$ cat config.mk
export PLATFORM = asap7
export DESIGN_NAME = gnr_attractor_detector
export DESIGN_NICKNAME = d
export VERILOG_FILES = /design/src/rtl/gnr_attractor_detector.sv
export SDC_FILE = /design/constraint.sdc
export NUM_CORES = 1
export LEC_CHECK = 0
export BUFFER_PORTS_ARGS = -buffer_cell BUFx3_ASAP7_75t_R
export CAP_MARGIN = 20
export CORE_ASPECT_RATIO = 0.75
export CORE_UTILIZATION = 40
export CORNER = TC
export DETAILED_ROUTE_END_ITERATION = 12
export GPL_TIMING_DRIVEN = 0
export PLACE_DENSITY_LB_ADDON = 0.2
export SLEW_MARGIN = 20
export SYNTH_ARGS = -nofsm -noshare
export SYNTH_HDL_FRONTEND = slang
export SYNTH_SLANG_ARGS = --single-unit
$ cat constraint.sdc
# times in ps, capacitances in fF
create_clock -name clk -period 1130 [get_ports clk]
set_input_delay 56.5 -clock clk [delete_from_list [all_inputs] [get_ports clk]]
set_output_delay 56.5 -clock clk [all_outputs]
set_load 2 [all_outputs]
$ cat src/rtl/gnr_attractor_detector.sv
// Drives a gene regulatory network through load / tortoise-hare run / period measurement and reports meet step and period.
// Optional macro GNR_TIMEOUT_EN bounds both counters by MAX_STEPS and reports a timeout result.
module gnr_attractor_detector #(
    parameter int NUM_NODES = 188,
    parameter int CNT_WIDTH = 32,
    parameter int MAX_STEPS = 1048576
) (
    input  logic                 clk,
    input  logic                 rst,
    input  logic                 clear,
    input  logic                 init_valid,
    output logic                 init_ready,
    input  logic [NUM_NODES-1:0] init_state,
    output logic                 reset_nos,
    output logic [NUM_NODES-1:0] init_out,
    output logic                 start_s0,
    output logic                 start_s1,
    input  logic [NUM_NODES-1:0] s0_vec,
    input  logic [NUM_NODES-1:0] s1_vec,
    output logic                 busy,
    output logic                 out_valid,
    input  logic                 out_ready,
    output logic [CNT_WIDTH-1:0] out_meet,
    output logic [CNT_WIDTH-1:0] out_period,
    output logic                 out_timeout
);

    typedef enum logic [2:0] {
        S_IDLE,
        S_LOAD,
        S_RUN,
        S_PERIOD,
        S_REPORT
    } state_t;

    localparam logic [CNT_WIDTH-1:0] CNT_ONE = CNT_WIDTH'(1);
    localparam logic [CNT_WIDTH-1:0] CNT_TWO = CNT_WIDTH'(2);

`ifdef GNR_TIMEOUT_EN
    localparam logic [CNT_WIDTH-1:0] MAX_C = CNT_WIDTH'(MAX_STEPS);
`else
    logic [31:0] unused_max_steps;
    assign unused_max_steps = 32'(MAX_STEPS);
`endif

    state_t                 state_q, state_d;
    logic [NUM_NODES-1:0]   init_out_q, init_out_d;
    logic [CNT_WIDTH-1:0]   step_q, step_d;
    logic [CNT_WIDTH-1:0]   per_q, per_d;
    logic [CNT_WIDTH-1:0]   meet_q, meet_d;
    logic [CNT_WIDTH-1:0]   period_q, period_d;
    logic                   timeout_q, timeout_d;
    logic                   match;
    logic                   hit;
    logic                   limit;

    function automatic logic [CNT_WIDTH-1:0] sat_inc(input logic [CNT_WIDTH-1:0] v);
        return (&v) ? v : v + CNT_ONE;
    endfunction

    assign match = (s0_vec == s1_vec);

    always_comb begin
        state_d    = state_q;
        init_out_d = init_out_q;
        step_d     = step_q;
        per_d      = per_q;
        meet_d     = meet_q;
        period_d   = period_q;
        timeout_d  = timeout_q;
        init_ready = 1'b0;
        reset_nos  = 1'b0;
        start_s0   = 1'b0;
        start_s1   = 1'b0;
        hit        = 1'b0;
        limit      = 1'b0;

        case (state_q)
            S_IDLE: begin
                if (init_valid) begin
                    init_ready = 1'b1;
                    init_out_d = init_state;
                    state_d    = S_LOAD;
                end
            end
            S_LOAD: begin
                reset_nos = 1'b1;
                step_d    = '0;
                per_d     = '0;
                meet_d    = '0;
                period_d  = '0;
                timeout_d = 1'b0;
                state_d   = S_RUN;
            end
            S_RUN: begin
                // step 1 always matches (both sides at f(x)), so the meet check needs step >= 2
                hit = (step_q >= CNT_TWO) && match;
`ifdef GNR_TIMEOUT_EN
                limit = !hit && (step_q >= MAX_C);
`endif
                start_s0 = !(hit || limit);
                start_s1 = !(hit || limit);
                if (hit) begin
                    meet_d  = step_q;
                    state_d = S_PERIOD;
                end else if (limit) begin
                    meet_d    = step_q;
                    period_d  = '0;
                    timeout_d = 1'b1;
                    state_d   = S_REPORT;
                end else begin
                    step_d = sat_inc(step_q);
                end
            end
            S_PERIOD: begin
                hit = (per_q >= CNT_ONE) && match;
`ifdef GNR_TIMEOUT_EN
                limit = !hit && (per_q >= MAX_C);
`endif
                start_s1 = !(hit || limit);
                if (hit) begin
                    period_d = per_q;
                    state_d  = S_REPORT;
                end else if (limit) begin
                    period_d  = per_q;
                    timeout_d = 1'b1;
                    state_d   = S_REPORT;
                end else begin
                    per_d = sat_inc(per_q);
                end
            end
            S_REPORT: begin
                if (out_ready) begin
                    state_d = S_IDLE;
                end
            end
            default: state_d = S_IDLE;
        endcase

        // abort wins over every transition, including the IDLE accept
        if (clear) begin
            state_d    = S_IDLE;
            init_out_d = init_out_q;
            init_ready = 1'b0;
            reset_nos  = 1'b0;
            start_s0   = 1'b0;
            start_s1   = 1'b0;
        end
    end

    always_ff @(posedge clk or posedge rst) begin
        if (rst) begin
            state_q    <= S_IDLE;
            init_out_q <= '0;
            step_q     <= '0;
            per_q      <= '0;
            meet_q     <= '0;
            period_q   <= '0;
            timeout_q  <= 1'b0;
        end else begin
            state_q    <= state_d;
            init_out_q <= init_out_d;
            step_q     <= step_d;
            per_q      <= per_d;
            meet_q     <= meet_d;
            period_q   <= period_d;
            timeout_q  <= timeout_d;
        end
    end

    assign init_out    = init_out_q;
    assign busy        = (state_q != S_IDLE);
    assign out_valid   = (state_q == S_REPORT);
    assign out_meet    = meet_q;
    assign out_period  = period_q;
`ifdef GNR_TIMEOUT_EN
    assign out_timeout = timeout_q;
`else
    assign out_timeout = 1'b0;
    logic unused_timeout;
    assign unused_timeout = timeout_q;
`endif

endmodule

# Yosys cells after proc, flatten, opt, wreduce, memory -nomap -nowiden

Cells that the tools add are included.

Output and inout bits: 259
Bits in writable memories: 0
Latch bits: 0
Bits in registers: 319
Memories: 0
Bits in read-only memories: 0

Muxes and demuxes: 25
$add $sub $neg: 2
Shift operators: 0
Order comparisons: 2
Multiply operators: 0
Div/mod/pow operators: 0
Reduce and logical (&&, ||, !) cells: 16
Bitwise gates (word level): 1
Equality and inequality tests: 15

Operator list:

| operator                | number |
|---|---|
| $pmux W32 S2            | 4 |
| $mux W32                | 6 |
| $eq A188 B188 Y1        | 1 |
| $add A32 B1 Y32 const B | 2 |
| $reduce_and A32 Y1      | 2 |
| $ge A32 B1 Y1 const B   | 1 |
| $ge A32 B2 Y1 const B   | 1 |
| $mux W3                 | 5 |
| $pmux W3 S5             | 1 |
| $ne A2 B2 Y1 const B    | 6 |
| $ne A3 B3 Y1 const B    | 3 |
| $reduce_and A3 Y1       | 3 |
| $mux W1                 | 8 |
| $eq A3 B2 Y1 const B    | 2 |
| $reduce_and A2 Y1       | 2 |
| $reduce_and A4 Y1       | 1 |
| $reduce_bool A2 Y1      | 2 |
| $eq A3 B1 Y1 const B    | 1 |
| $eq A3 B3 Y1 const B    | 1 |
| $logic_not A3 Y1        | 1 |
| $ne A3 B2 Y1 const B    | 1 |
| $reduce_bool A3 Y1      | 1 |
| $logic_and A1 B1 Y1     | 2 |
| $logic_not A1 Y1        | 2 |
| 2 further kinds         | 2 |

# Longest topological paths before layout

Gate-level depths: netlist of the first run.

Depth after elaboration: 5
Mapped depth: 11

# Worst setup path before layout of the first run

No wires, ideal clock.

Path kind: reg2reg
From: register step_q[0]
To: register step_q[28]
Cell stages (with the launch flop): 10
Arrival time: 424.3 ps
Clock period less this slack: 452.1 ps
Setup slack: 677.9 ps
Setup time: 27.9 ps
Required time: 1102.1 ps
Cells stage by stage: DFFASRHQNx1 > OR4x1 > OR4x1 > OR3x1 > OR5x1 > OR3x1 > AO21x2 > BUFx4f > OA211x2 > OAI22x1

Word-level cells in the longest chain between the ends: 4

Ends and longest elaborated chain:

| what                                                     | line   | source |
|---|---|---|
| start: declaration                                       | 48     | `logic [CNT_WIDTH-1:0] step_q, step_d;` |
| start signal: assignment                                 | 163    | `step_q <= step_d;` |
| $add A32 B1 Y32 / $ge A32 B2 Y1 (equally long branches)  | 58, 97 |  |
| $mux W32 / $logic_and A1 B1 Y1 (equally long branches)   | 58, 97 |  |
| $mux W32 / $ne A2 B2 Y1 (equally long branches)          | --     |  |
| $pmux W32 S2 / $reduce_and A3 Y1 (equally long branches) | --     |  |

Several ways; a longest one is shown, not always the timed one. The select of a mux whose other input is x is not followed.
A chain may end at the register's enable or synchronous reset.

# Final worst setup path of the first run

From: register state_q[2]
To: output init_ready

Word-level cells in the longest chain between the ends: 3

Ends and longest elaborated chain:

| what                     | line | source |
|---|---|---|
| start: declaration       | 46   | `state_t state_q, state_d;` |
| start signal: assignment | 161  | `state_q <= state_d;` |
| $logic_not A3 Y1         | 78   | `case (state_q)` |
| $mux W1                  | 78   |  |
| $mux W1                  | 141  | `if (clear) begin` |
| end: declaration         | 12   | `output logic init_ready,` |

No other way between the ends.

==> impl_metrics.csv, run 1 <==
group,metric,value,unit
status,status,"completed",
place,portBuffers,825,
clocking,cts-root-buf,"BUFx8",
clocking,ctsHoldBuffers,165,
pwr,vdd_ir_drop_max,2030,uV
logic_synthesis,seq_area_frac_synth,0.446,
grt,grt_usage,0.131,
routing,dr.pass1.iters,6,
worst_setup_path,r2r_start,"step_q[0]",
worst_setup_path,end_kind,"output port",
logic_synthesis,yosys_register_bits,319,
logic_synthesis,synth_top_area_cell,"DFFASRHQNx1",
routing,via_per_inst,6.85,
worst_setup_path,r2r_end,"step_q[28]",
pwr,power_frac_clock,0.234,
die,die_w,32.1,um
clocking,clkTransAtPathRegs,17,ps
routing,drt-initial-drc-count,463,
sta,tightest_slew,99.3,ps
sta,hold_violations,0,
sta,relSlewSlack,0.690,
logic_synthesis,synth_area,271,sq um
place,gp_congestion,0.626,
pwr,switchingPower,0.364,mW
clocking,clk_latency,90,ps
logic_synthesis,ys.flop_type,"DFFASRHQNx1",
logic_synthesis,ys_warn_count,1,
pwr,p_sw_frac,0.332,
clocking,cts_buffers,19,
final_layout,n_antenna_cell,0,
sta,maxSlewViolCount,0,
min_path,min_from,"init_state[123]",
final_layout,post-route-util,0.576,
sta,max_freq,1900,MHz
routing,drc,0,
clocking,cts_resized,0,
worst_setup_path,cp_common_cell,"BUFx2",
sta,setup-violations-final,0,
die,start_util,0.403,
routing,drt_wl_total,8860,um
logic_synthesis,ys_async_sr_fraction,1.00,
logic_synthesis,avgSynthCellArea,0.140,sq um
pwr,powerDensity,2830,nW/um^2
grt,grt_pass1_wl,13100,um
pwr,combPwrFrac,0.422,
clocking,htree_num_levels,1,
final_layout,areaGrowthSynthToFinish,43.1,%
worst_setup_path,cp.required,1074,ps
flow_run,maxCapViolations,0,
sta,grt_setup_unrepaired,"false",
worst_setup_path,cp.arrival,469,ps
worst_setup_path,path_max_fanout,10,
sta,fin_crit_sh,0.465,
worst_setup_path,crit_type,"reg -> out",
logic_synthesis,yosys.area.top_type_share,0.446,
final_layout,finalNetCount,3865,
worst_setup_path,cp_slowest_stage_delay,54,ps
pwr,p_seq_frac,0.345,
routing,antenna_left,0,
pwr,p_leak,320,nW
sta,holdWs,4.66,ps
clocking,postCtsSetupRepairBufs,0,
worst_setup_path,path_delay_family,"buffers and inverters",
routing,via_count,24100,
die,row_count,83,
sta,clock_skew,10.1,ps
logic_synthesis,syn_inst,1939,
logic_synthesis,ys_top_cells_by_area,"DFFASRHQNx1, OA21x2, OR2x2",
die,ios,828,
place,hpwl,7260,um
min_path,hold_path_end,"init_out[123]",
sta,finalCriticalPeriod,525,ps
worst_setup_path,ff2ff_setup_slack,637,ps
grt,grt_pass1_vias,22600,
worst_setup_path,rr_worst_depth,9,
die,die_area,787,sq um
worst_setup_path,start_kind,"flop",
clocking,clk_path_buf_depth,3,
pwr,internal_power,0.733,mW
final_layout,design_area,388,sq um
worst_setup_path,slowest_stage,"DFFASRHQNx1",
grt,grt_max_degree,49,
min_path,hp-class,"in -> reg",
worst_setup_path,worstPathCellList,"BUFx2 > NAND2x1 > OR2x2 > OR3x1 > BUFx2 > INVx1 > BUFx2 > BUFx2 > BUFx3",
min_path,min_path_cells,3,
clocking,cts_tree,"done",
die,fp.dieH,24.5,um
worst_setup_path,crit_buf_inv,6,
final_layout,nFillCells,3413,
routing,routedWlPerCell,2.52,um
final_layout,drive_gt1_frac,0.531,
die,coreArea,673,sq um
logic_synthesis,ys_types,37,
grt,grt_overflow,0,
clocking,cts_sinks,319,
place,placed_area,366,sq um
worst max-delay path by stage:
stage	startpoint	end	slack, ps	cells after the start
after global routing	state_q[2]	init_ready	581	9
after floorplan	rst	init_out[0]	189	1
after CTS	state_q[2]	init_ready	596	9
after detailed placement	s1_vec[126]	start_s1	604	12
final	state_q[2]	init_ready	605	9
after global placement	rst	init_out[113]	-82	2
sequential cells by signal, summed over array words and instances (netlist names):
| signal | cells |
|---|---|
| out_period | 32 |
| init_out | 188 |
| out_meet | 32 |
| per_q | 32 |
| step_q | 32 |
| state_q | 3 |
synth_stat cells (3+ instances only):
| library cell | n |
|---|---|
| AOI22x1 | 7 |
| OR5x1 | 10 |
| OAI21x1 | 44 |
| OAI22x1 | 71 |
| DFFASRHQNx1 | 319 |
| OR3x1 | 65 |
| AO22x1 | 22 |
| AND2x2 | 15 |
| XOR2x2 | 45 |
| OA211x2 | 10 |
| OR2x2 | 213 |
| AND3x1 | 24 |
| NAND3x1 | 3 |
| BUFx2 | 115 |
| OR4x1 | 79 |
| AND4x1 | 49 |
| AOI21x1 | 10 |
| AND5x1 | 35 |
| OA21x2 | 191 |
| AO21x1 | 16 |
| NAND2x1 | 24 |
| AO221x1 | 18 |
| OA22x2 | 5 |
| INVx1 | 381 |
| NOR3x1 | 6 |
| XNOR2x2 | 101 |
| NOR2x1 | 48 |
routing by layer:
layer | global-route usage | up-vias | wire [um]
M7 | 0 | - | 0
M5 | 0.0483 | 2 | 593
M1 | - | 8764 | -
M6 | 0 | 0 | 0
M4 | 0.0732 | 521 | 1310
M3 | 0.264 | 2030 | 4160
M2 | 0.258 | 12800 | 2790
worst min-delay path: stages:
cell	delay [ps]
BUFx3	14
OR2x2	21
OA21x2	16
power by group through the flow:
stage               Sequential, mW  Combinational (mW)  Clock (mW)
finish                       0.378               0.463       0.256
detailed placement           0.385               0.448           0
global placement             0.390               0.442           0
global route                 0.381               0.481       0.270
floorplan                    0.386               0.267           0
CTS                          0.379               0.461       0.260
per-stage QoR:
stage | power, mW | std cells | setup TNS, ps | setup slack [ps]
finish | 1.10 | 3517 | 0 | 605
global route | 1.13 | 3517 | 0 | 581
CTS | 1.10 | 3496 | 0 | 596
detailed placement | 0.833 | 3297 | 0 | 604
global placement | 0.832 | 3290 | -16803 | -82.3
floorplan | 0.653 | 2257 | 0 | 189
cell type report:
type	instances	area [sq um]	area share
buffer	120	8.94	0.0230
clock buffer	27	7.07	0.0182
clock inverter	7	1.17	0.00301
inverter	381	16.7	0.0431
multi-input combinational	1117	124	0.321
sequential	319	121	0.312
tap	208	6.07	0.0156
tie	320	14.0	0.0361
timing repair buffer	1018	88.6	0.228
cell usage in the layout (no fill, tap or decap), types with 5 or more instances in the layout:
cell	synthesis	layout
AND4x1	49	49
BUFx2	115	302
AND2x2	15	15
BUFx24	0	5
NAND2x1	24	24
OR2x2	213	213
AOI22x1	7	7
BUFx8	0	6
AO221x1	18	18
OA211x2	10	10
OR5x1	10	10
AOI21x1	10	10
TIEHIx1	1	319
NOR3x1	6	6
DFFASRHQNx1	319	319
OAI22x1	71	71
AND3x1	24	24
AND5x1	35	35
OAI21x1	44	44
BUFx16f	0	18
OR3x1	65	65
AO22x1	22	22
INVx1	381	380
NOR2x1	48	48
AO21x1	16	16
XNOR2x2	101	101
XOR2x2	45	45
OR4x1	79	79
BUFx3	2	827
OA21x2	191	191
OA22x2	5	5
cells by family after synthesis:
logic type / share of synthesized area
other cells: 0.000323
buf+inv: 0.0945
compound gates: 0.174
xor+xnor: 0.0864
simple gates: 0.198
flops: 0.446
No activity file was read; power rests on OpenSTA's default activity.
==> inputs of run 2 (changes only) <==
- clock period: 1130 -> 420 ps (I/O delays scaled with it)
==> run 2 against run 1 <==
The run now ends with negative setup slack unresolved. Register-to-register slack worse by 650 ps. Global-route usage up 1.3 points. Critical path type is now reg -> reg. Clock-buffer cell count up 1. Final cell count up 12%. Wire length up 9.2%. Cell area up 8.5%. Hold slack worse by 0.83 ps. Sequential share of layout area down 2.4 points.
==> impl_metrics.csv, run 2 (same netlist as run 1, synthesis figures left out) <==
group,metric,value,unit
status,status,"complete, but fails checks",
status,violations,"negative setup slack",
die,start_util,0.403,
pwr,power,3.06,mW
grt,grt_usage,0.144,
grt,grt_pass1_vias,25100,
final_layout,design_area,421,sq um
flow_run,maxCapViolations,0,
worst_setup_path,crit_type,"reg -> reg",
final_layout,nFillCells,3123,
die,die_w,32.1,um
clocking,clkTransAtPathRegs,21,ps
sta,grt_setup_unrepaired,"true",
place,placed_area,365,sq um
worst_setup_path,rr_worst_depth,9,
worst_setup_path,r2r_end,"step_q[28]",
final_layout,drive_gt1_frac,0.588,
sta,finalCriticalPeriod,429,ps
pwr,p_leak,368,nW
worst_setup_path,path_max_fanout,8,
die,fp.dieH,24.5,um
sta,relSlewSlack,0.276,
min_path,min_path_cells,5,
routing,via_per_inst,6.68,
final_layout,n_antenna_cell,0,
place,portBuffers,825,
routing,routedWlPerCell,2.45,um
final_layout,largest_register_ffs,188,
routing,antenna_left,0,
clocking,clk_latency,93,ps
worst_setup_path,ff2ff_setup_slack,-9,ps
clocking,htree_num_levels,1,
final_layout,layout_common_cells,"BUFx3, BUFx2, INVx1, DFFASRHQNx1, TIEHIx1",
sta,max_freq,2330,MHz
final_layout,post-route-util,0.625,
sta,holdWs,3.82,ps
routing,drc,0,
die,row_count,83,
routing,drt-initial-drc-count,488,
die,die_area,787,sq um
grt,grt_max_degree,88,
sta,hold_violations,0,
final_layout,areaGrowthSynthToFinish,55.2,%
pwr,vdd_ir_drop_max,5500,uV
routing,drt_wl_total,9670,um
worst_setup_path,cp.required,486,ps
sta,clock_skew,9.50,ps
clocking,cts_tree,"done",
clocking,cts_sinks,319,
worst_setup_path,cp.arrival,495,ps
routing,dr.pass1.iters,5,
die,ios,828,
pwr,powerDensity,7280,nW/um^2
sta,maxSlewViolCount,0,
worst_setup_path,end_kind,"flop",
sta,fin_crit_sh,1.02,
routing,via_count,26400,
sta,tightest_slew,232,ps
final_layout,final_common_cell,"BUFx3",
worst_setup_path,worstPathCellList,"OR4x1 > OR5x1 > OR3x2 > OR5x1 > OR3x1 > AO21x2 > BUFx6f > OA211x2 > OAI22x1",
worst_setup_path,cp_common_cell,"OR5x1",
worst_setup_path,r2r_start,"step_q[15]",
clocking,cts_buffers,19,
worst_setup_path,cp_slowest_stage_delay,67,ps
min_path,hold_path_end,"init_out[138]",
clocking,clk_path_buf_depth,3,
min_path,hp-class,"in -> reg",
grt,grt_overflow,0,
place,gp_congestion,0.635,
worst_setup_path,start_kind,"flop",
worst_setup_path,crit_buf_inv,1,
sta,setup_ws,-8.55,ps
place,hpwl,7290,um
die,coreArea,673,sq um
grt,grt_pass1_wl,14400,um
final_layout,finalNetCount,4298,
sta,setup-violations-final,5,
min_path,min_from,"init_state[138]",
worst_setup_path,slowest_stage,"DFFASRHQNx1",
clocking,cts-root-buf,"BUFx8",
worst_setup_path,path_delay_family,"simple AND/OR/NAND/NOR gates",
## run 2: cell types whose count changed in the layout (fill, tap and decap cells not counted), moves of 3 or more
cell	before	now
BUFx12f	0	3
BUFx2	302	664
BUFx3	827	890
BUFx6f	1	9
## run 2: worst max path at each step
stage,from,to,cells past startpoint
5_1_grt,step_q[6],step_q[28],9
2_1_floorplan,step_q[0],step_q[28],9
6_report,step_q[15],step_q[28],9
4_1_cts,per_q[6],start_s1,8
3_3_place_gp,step_q[0],step_q[27],9
3_5_place_dp,step_q[0],step_q[27],9
## run 2: worst register-to-register path, stage by stage (launching register included)
cell         delay (ps)
DFFASRHQNx1          67
OR4x1                44
OR5x1                48
OR3x2                38
OR5x1                53
OR3x1                30
AO21x2               35
BUFx6f               26
OA211x2              44
OAI22x1              16
## run 2: per-stage QoR
stage	std cells	TNS [ps]	worst slack (ps)
6_report	3949	-25.9	-8.55
5_1_grt	3949	-109	-17.2
4_1_cts	3926	-163	-17.1
3_5_place_dp	3293	-2775	-62.9
3_3_place_gp	3290	-4249	-60.5
2_1_floorplan	2257	-697	-30.1
## run 2: what timing repair did
item	CTS	global route
gates cloned	3	0
hold buffers	567	1
hold endpoints to repair	338	1
pin swaps	13	19
setup buffers	33	27
setup endpoints to repair	55	140
## run 2: area by class of cell
type	count	area, sq um	share of cell area
Multi-Input combinational cell	1117	125	0.297
Timing Repair Buffer	1459	121	0.288
Sequential cell	319	121	0.288
Inverter	381	16.9	0.0401
Tie cell	320	14.0	0.0333
Buffer	112	8.95	0.0213
Clock buffer	28	7.25	0.0172
Tap cell	208	6.07	0.0144
Clock inverter	5	0.700	0.00166
## run 2: metal layers
layer	global-route usage	vias to the layer above	wire length [um]
M7	0	-	0
M6	0	0	0
M5	0.0482	4	584
M4	0.0733	553	1520
M3	0.298	2453	4660
M2	0.286	13700	2910
M1	-	9627	-
## run 2: power by group
| part | switching (mW) | internal, mW |
|---|---|---|
| Clock | 0.320 | 0.366 |
| Combinational | 0.630 | 0.727 |
| Sequential | 0.0638 | 0.955 |
| Total | 1.01 | 2.05 |
==> inputs of run 3 (changes only) <==
- ABC_AREA: not set -> 1
- REMOVE_ABC_BUFFERS: not set -> 1
==> run 3 against run 2 <==
The run now ends clean. Maximum frequency is 4.7% higher. Final cell count is 11% higher. Critical endpoint is now per_q[10]. Power is 61% higher. First-iteration DRC count is 14% lower.
==> impl_metrics.csv, run 3 <==
group,metric,value,unit
logic_synthesis,yosys_register_bits,319,
routing,dr.pass1.iters,7,
worst_setup_path,cp_slowest_stage_delay,65,ps
clocking,clk_latency,93,ps
worst_setup_path,cp.arrival,478,ps
final_layout,largest_register_ffs,188,
min_path,hp-class,"in -> reg",
logic_synthesis,seq_area_frac_synth,0.416,
worst_setup_path,path_max_fanout,26,
final_layout,final_common_cell,"BUFx3",
clocking,cts_sinks,319,
clocking,clk_path_buf_depth,3,
final_layout,layout_common_cells,"BUFx3, BUFx2, NOR2x1, INVx1",
final_layout,areaGrowthSynthToFinish,56.5,%
grt,grt_overflow,0,
clocking,clkTransAtPathRegs,17,ps
logic_synthesis,ys.flop_type,"DFFASRHQNx1",
grt,grt_usage,0.142,
status,status,"completed",
logic_synthesis,avgSynthCellArea,0.132,sq um
sta,grt_setup_unrepaired,"false",
pwr,powerDensity,10800,nW/um^2
place,portBuffers,826,
place,gp_congestion,0.630,
final_layout,drive_gt1_frac,0.491,
place,placedCellCount,3537,
pwr,power,4.92,mW
logic_synthesis,ys_top_cells_by_count,"NOR2x1, INVx1, DFFASRHQNx1",
sta,hold_violations,0,
routing,drt_wl_total,10400,um
logic_synthesis,yosys.area.top_type_share,0.416,
worst_setup_path,rr_worst_depth,12,
die,coreArea,721,sq um
final_layout,finalNetCount,4708,
clocking,htree_num_levels,1,
logic_synthesis,ys_warn_count,1,
sta,clock_skew,10.4,ps
logic_synthesis,ys_types,38,
die,die_area,839,sq um
sta,tightest_slew,154,ps
worst_setup_path,crit_type,"reg -> reg",
clocking,cts-root-buf,"BUFx8",
worst_setup_path,cp.required,488,ps
die,ios,828,
place,preCtsSetupSlack,-255,ps
grt,grt_pass1_vias,26500,
place,placed_area,387,sq um
sta,fin_crit_sh,0.975,
routing,via_per_inst,6.30,
routing,antenna_left,0,
sta,setup-violations-final,0,
worst_setup_path,r2r_end,"per_q[10]",
die,start_util,0.403,
sta,setup_ws,10.6,ps
worst_setup_path,worstPathCellList,"OR3x2 > NOR2x2 > AND3x4 > AND3x4 > AND3x4 > AND2x4 > INVx2 > AOI21x1 > BUFx6f > BUFx6f > NOR2x1 > AOI21x1",
final_layout,n_antenna_cell,0,
die,die_w,33.1,um
worst_setup_path,ff2ff_setup_slack,11,ps
logic_synthesis,ys_top_cells_by_area,"DFFASRHQNx1, NOR2x1, XOR2x2",
logic_synthesis,synth_area,290,sq um
logic_synthesis,yosysMostFrequentCell,"NOR2x1",
routing,drt-initial-drc-count,420,
final_layout,final_cells,4368,
routing,via_count,27500,
routing,wl_m4,1270,um
routing,drt-m2-wl,2950,um
sta,tns,0,ps
clocking,cts_buffers,19,
routing,routedWlPerCell,2.37,um
place,hpwl,7700,um
final_layout,design_area,454,sq um
worst_setup_path,r2r_start,"per_q[0]",
pwr,p_leak,369,nW
worst_setup_path,end_kind,"flop",
routing,route.m3.wl,5010,um
grt,grt_pass1_wl,14900,um
sta,relSlewSlack,0.520,
logic_synthesis,ys_async_sr_fraction,1.00,
worst_setup_path,start_kind,"flop",
logic_synthesis,synth_top_area_cell,"DFFASRHQNx1",
grt,grt_max_degree,64,
sta,maxSlewViolCount,0,
die,fp.dieH,25.3,um
worst_setup_path,cp_common_cell,"AND3x4",
clocking,cts_tree,"done",
worst_setup_path,slowest_stage,"DFFASRHQNx1",
worst_setup_path,crit_end,"per_q[10]",
sta,max_freq,2440,MHz
logic_synthesis,syn_inst,2197,
die,row_count,86,
routing,drc,0,
flow_run,maxCapViolations,0,
pwr,vdd_ir_drop_max,6740,uV
worst_setup_path,cp-startpoint,"per_q[0]",
sta,finalCriticalPeriod,409,ps
run 3: final cells by class:
cell class,instances,area [sq um]
inverter,366,16.3
clock buffer,26,6.87
timing repair buffer,1685,143
clock inverter,8,1.01
sequential,319,121
multi-input combinational,1428,146
tie,320,14.0
fill,3353,267
tap,216,6.30
run 3: where the power goes:
part | switching (mW) | leakage [nW] | total (mW) | internal, mW
registers | 0.261 | 51.5 | 1.47 | 1.21
clock network | 0.340 | 11.6 | 0.693 | 0.353
logic | 1.32 | 306 | 2.76 | 1.44
total | 1.92 | 369 | 4.92 | 3.00
run 3: per-stage QoR:
step	util	hold slack (ps)
after floorplan	-	28.9
after global placement	0.520	44.2
after detailed placement	0.536	37.4
after CTS	0.623	-5.78
after global routing	0.630	0.340
final	0.630	5.31
run 3: what timing repair did:
action | CTS | global route
endpoints found under the setup margin | 205 | 59
hold endpoints to repair | 260 | 40
gates cloned | 1 | 2
setup buffers | 19 | 23
hold buffers | 718 | 40
pin swaps | 5 | 5
gates resized for setup | 24 | 6
run 3: cell families (layout without fill, tap and decap cells):
| group | count (synthesis) | after routing | share of synthesized area |
|---|---|---|---|
| and+or+nand+nor | 835 | 836 | 0.260 |
| buffers and inverters | 449 | 2085 | 0.0819 |
| AOI/OAI and AO/OA | 381 | 381 | 0.124 |
| DFF | 319 | 319 | 0.416 |
| xor gates and xnor gates | 211 | 211 | 0.117 |
| other | 2 | 320 | 0.000301 |
run 3: how the worst min path moves through the flow:
| stage | from | to | slack, ps | cells past startpoint |
|---|---|---|---|---|
| detailed placement | rst | init_out[68] | 37 | 2 |
| global placement | init_state[162] | init_out[162] | 44 | 2 |
| CTS | init_state[78] | init_out[78] | -6 | 5 |
| global route | out_ready | state_q[2] | 0.3 | 6 |
| finish | init_state[47] | init_out[47] | 5 | 5 |
| floorplan | init_state[0] | init_out[0] | 29 | 1 |
run 3: per-layer routing:
metal / vias to the layer above / GRT usage / part of all wire
M7: - / 0.000668 / 0.00096
M6: 8 / 0 / 0.000096
M5: 14 / 0.0861 / 0.11
M4: 717 / 0.0600 / 0.12
M3: 2186 / 0.295 / 0.48
M2: 14300 / 0.257 / 0.28
M1: 10300 / - / -
run 3: critical path: cells and delay by family (launching register included):
kind,cells,cell delay [ps]
AOI/OAI and AO/OA,2,32
buffers and inverters,3,67
DFF,1,65
and+or+nand+nor,7,207
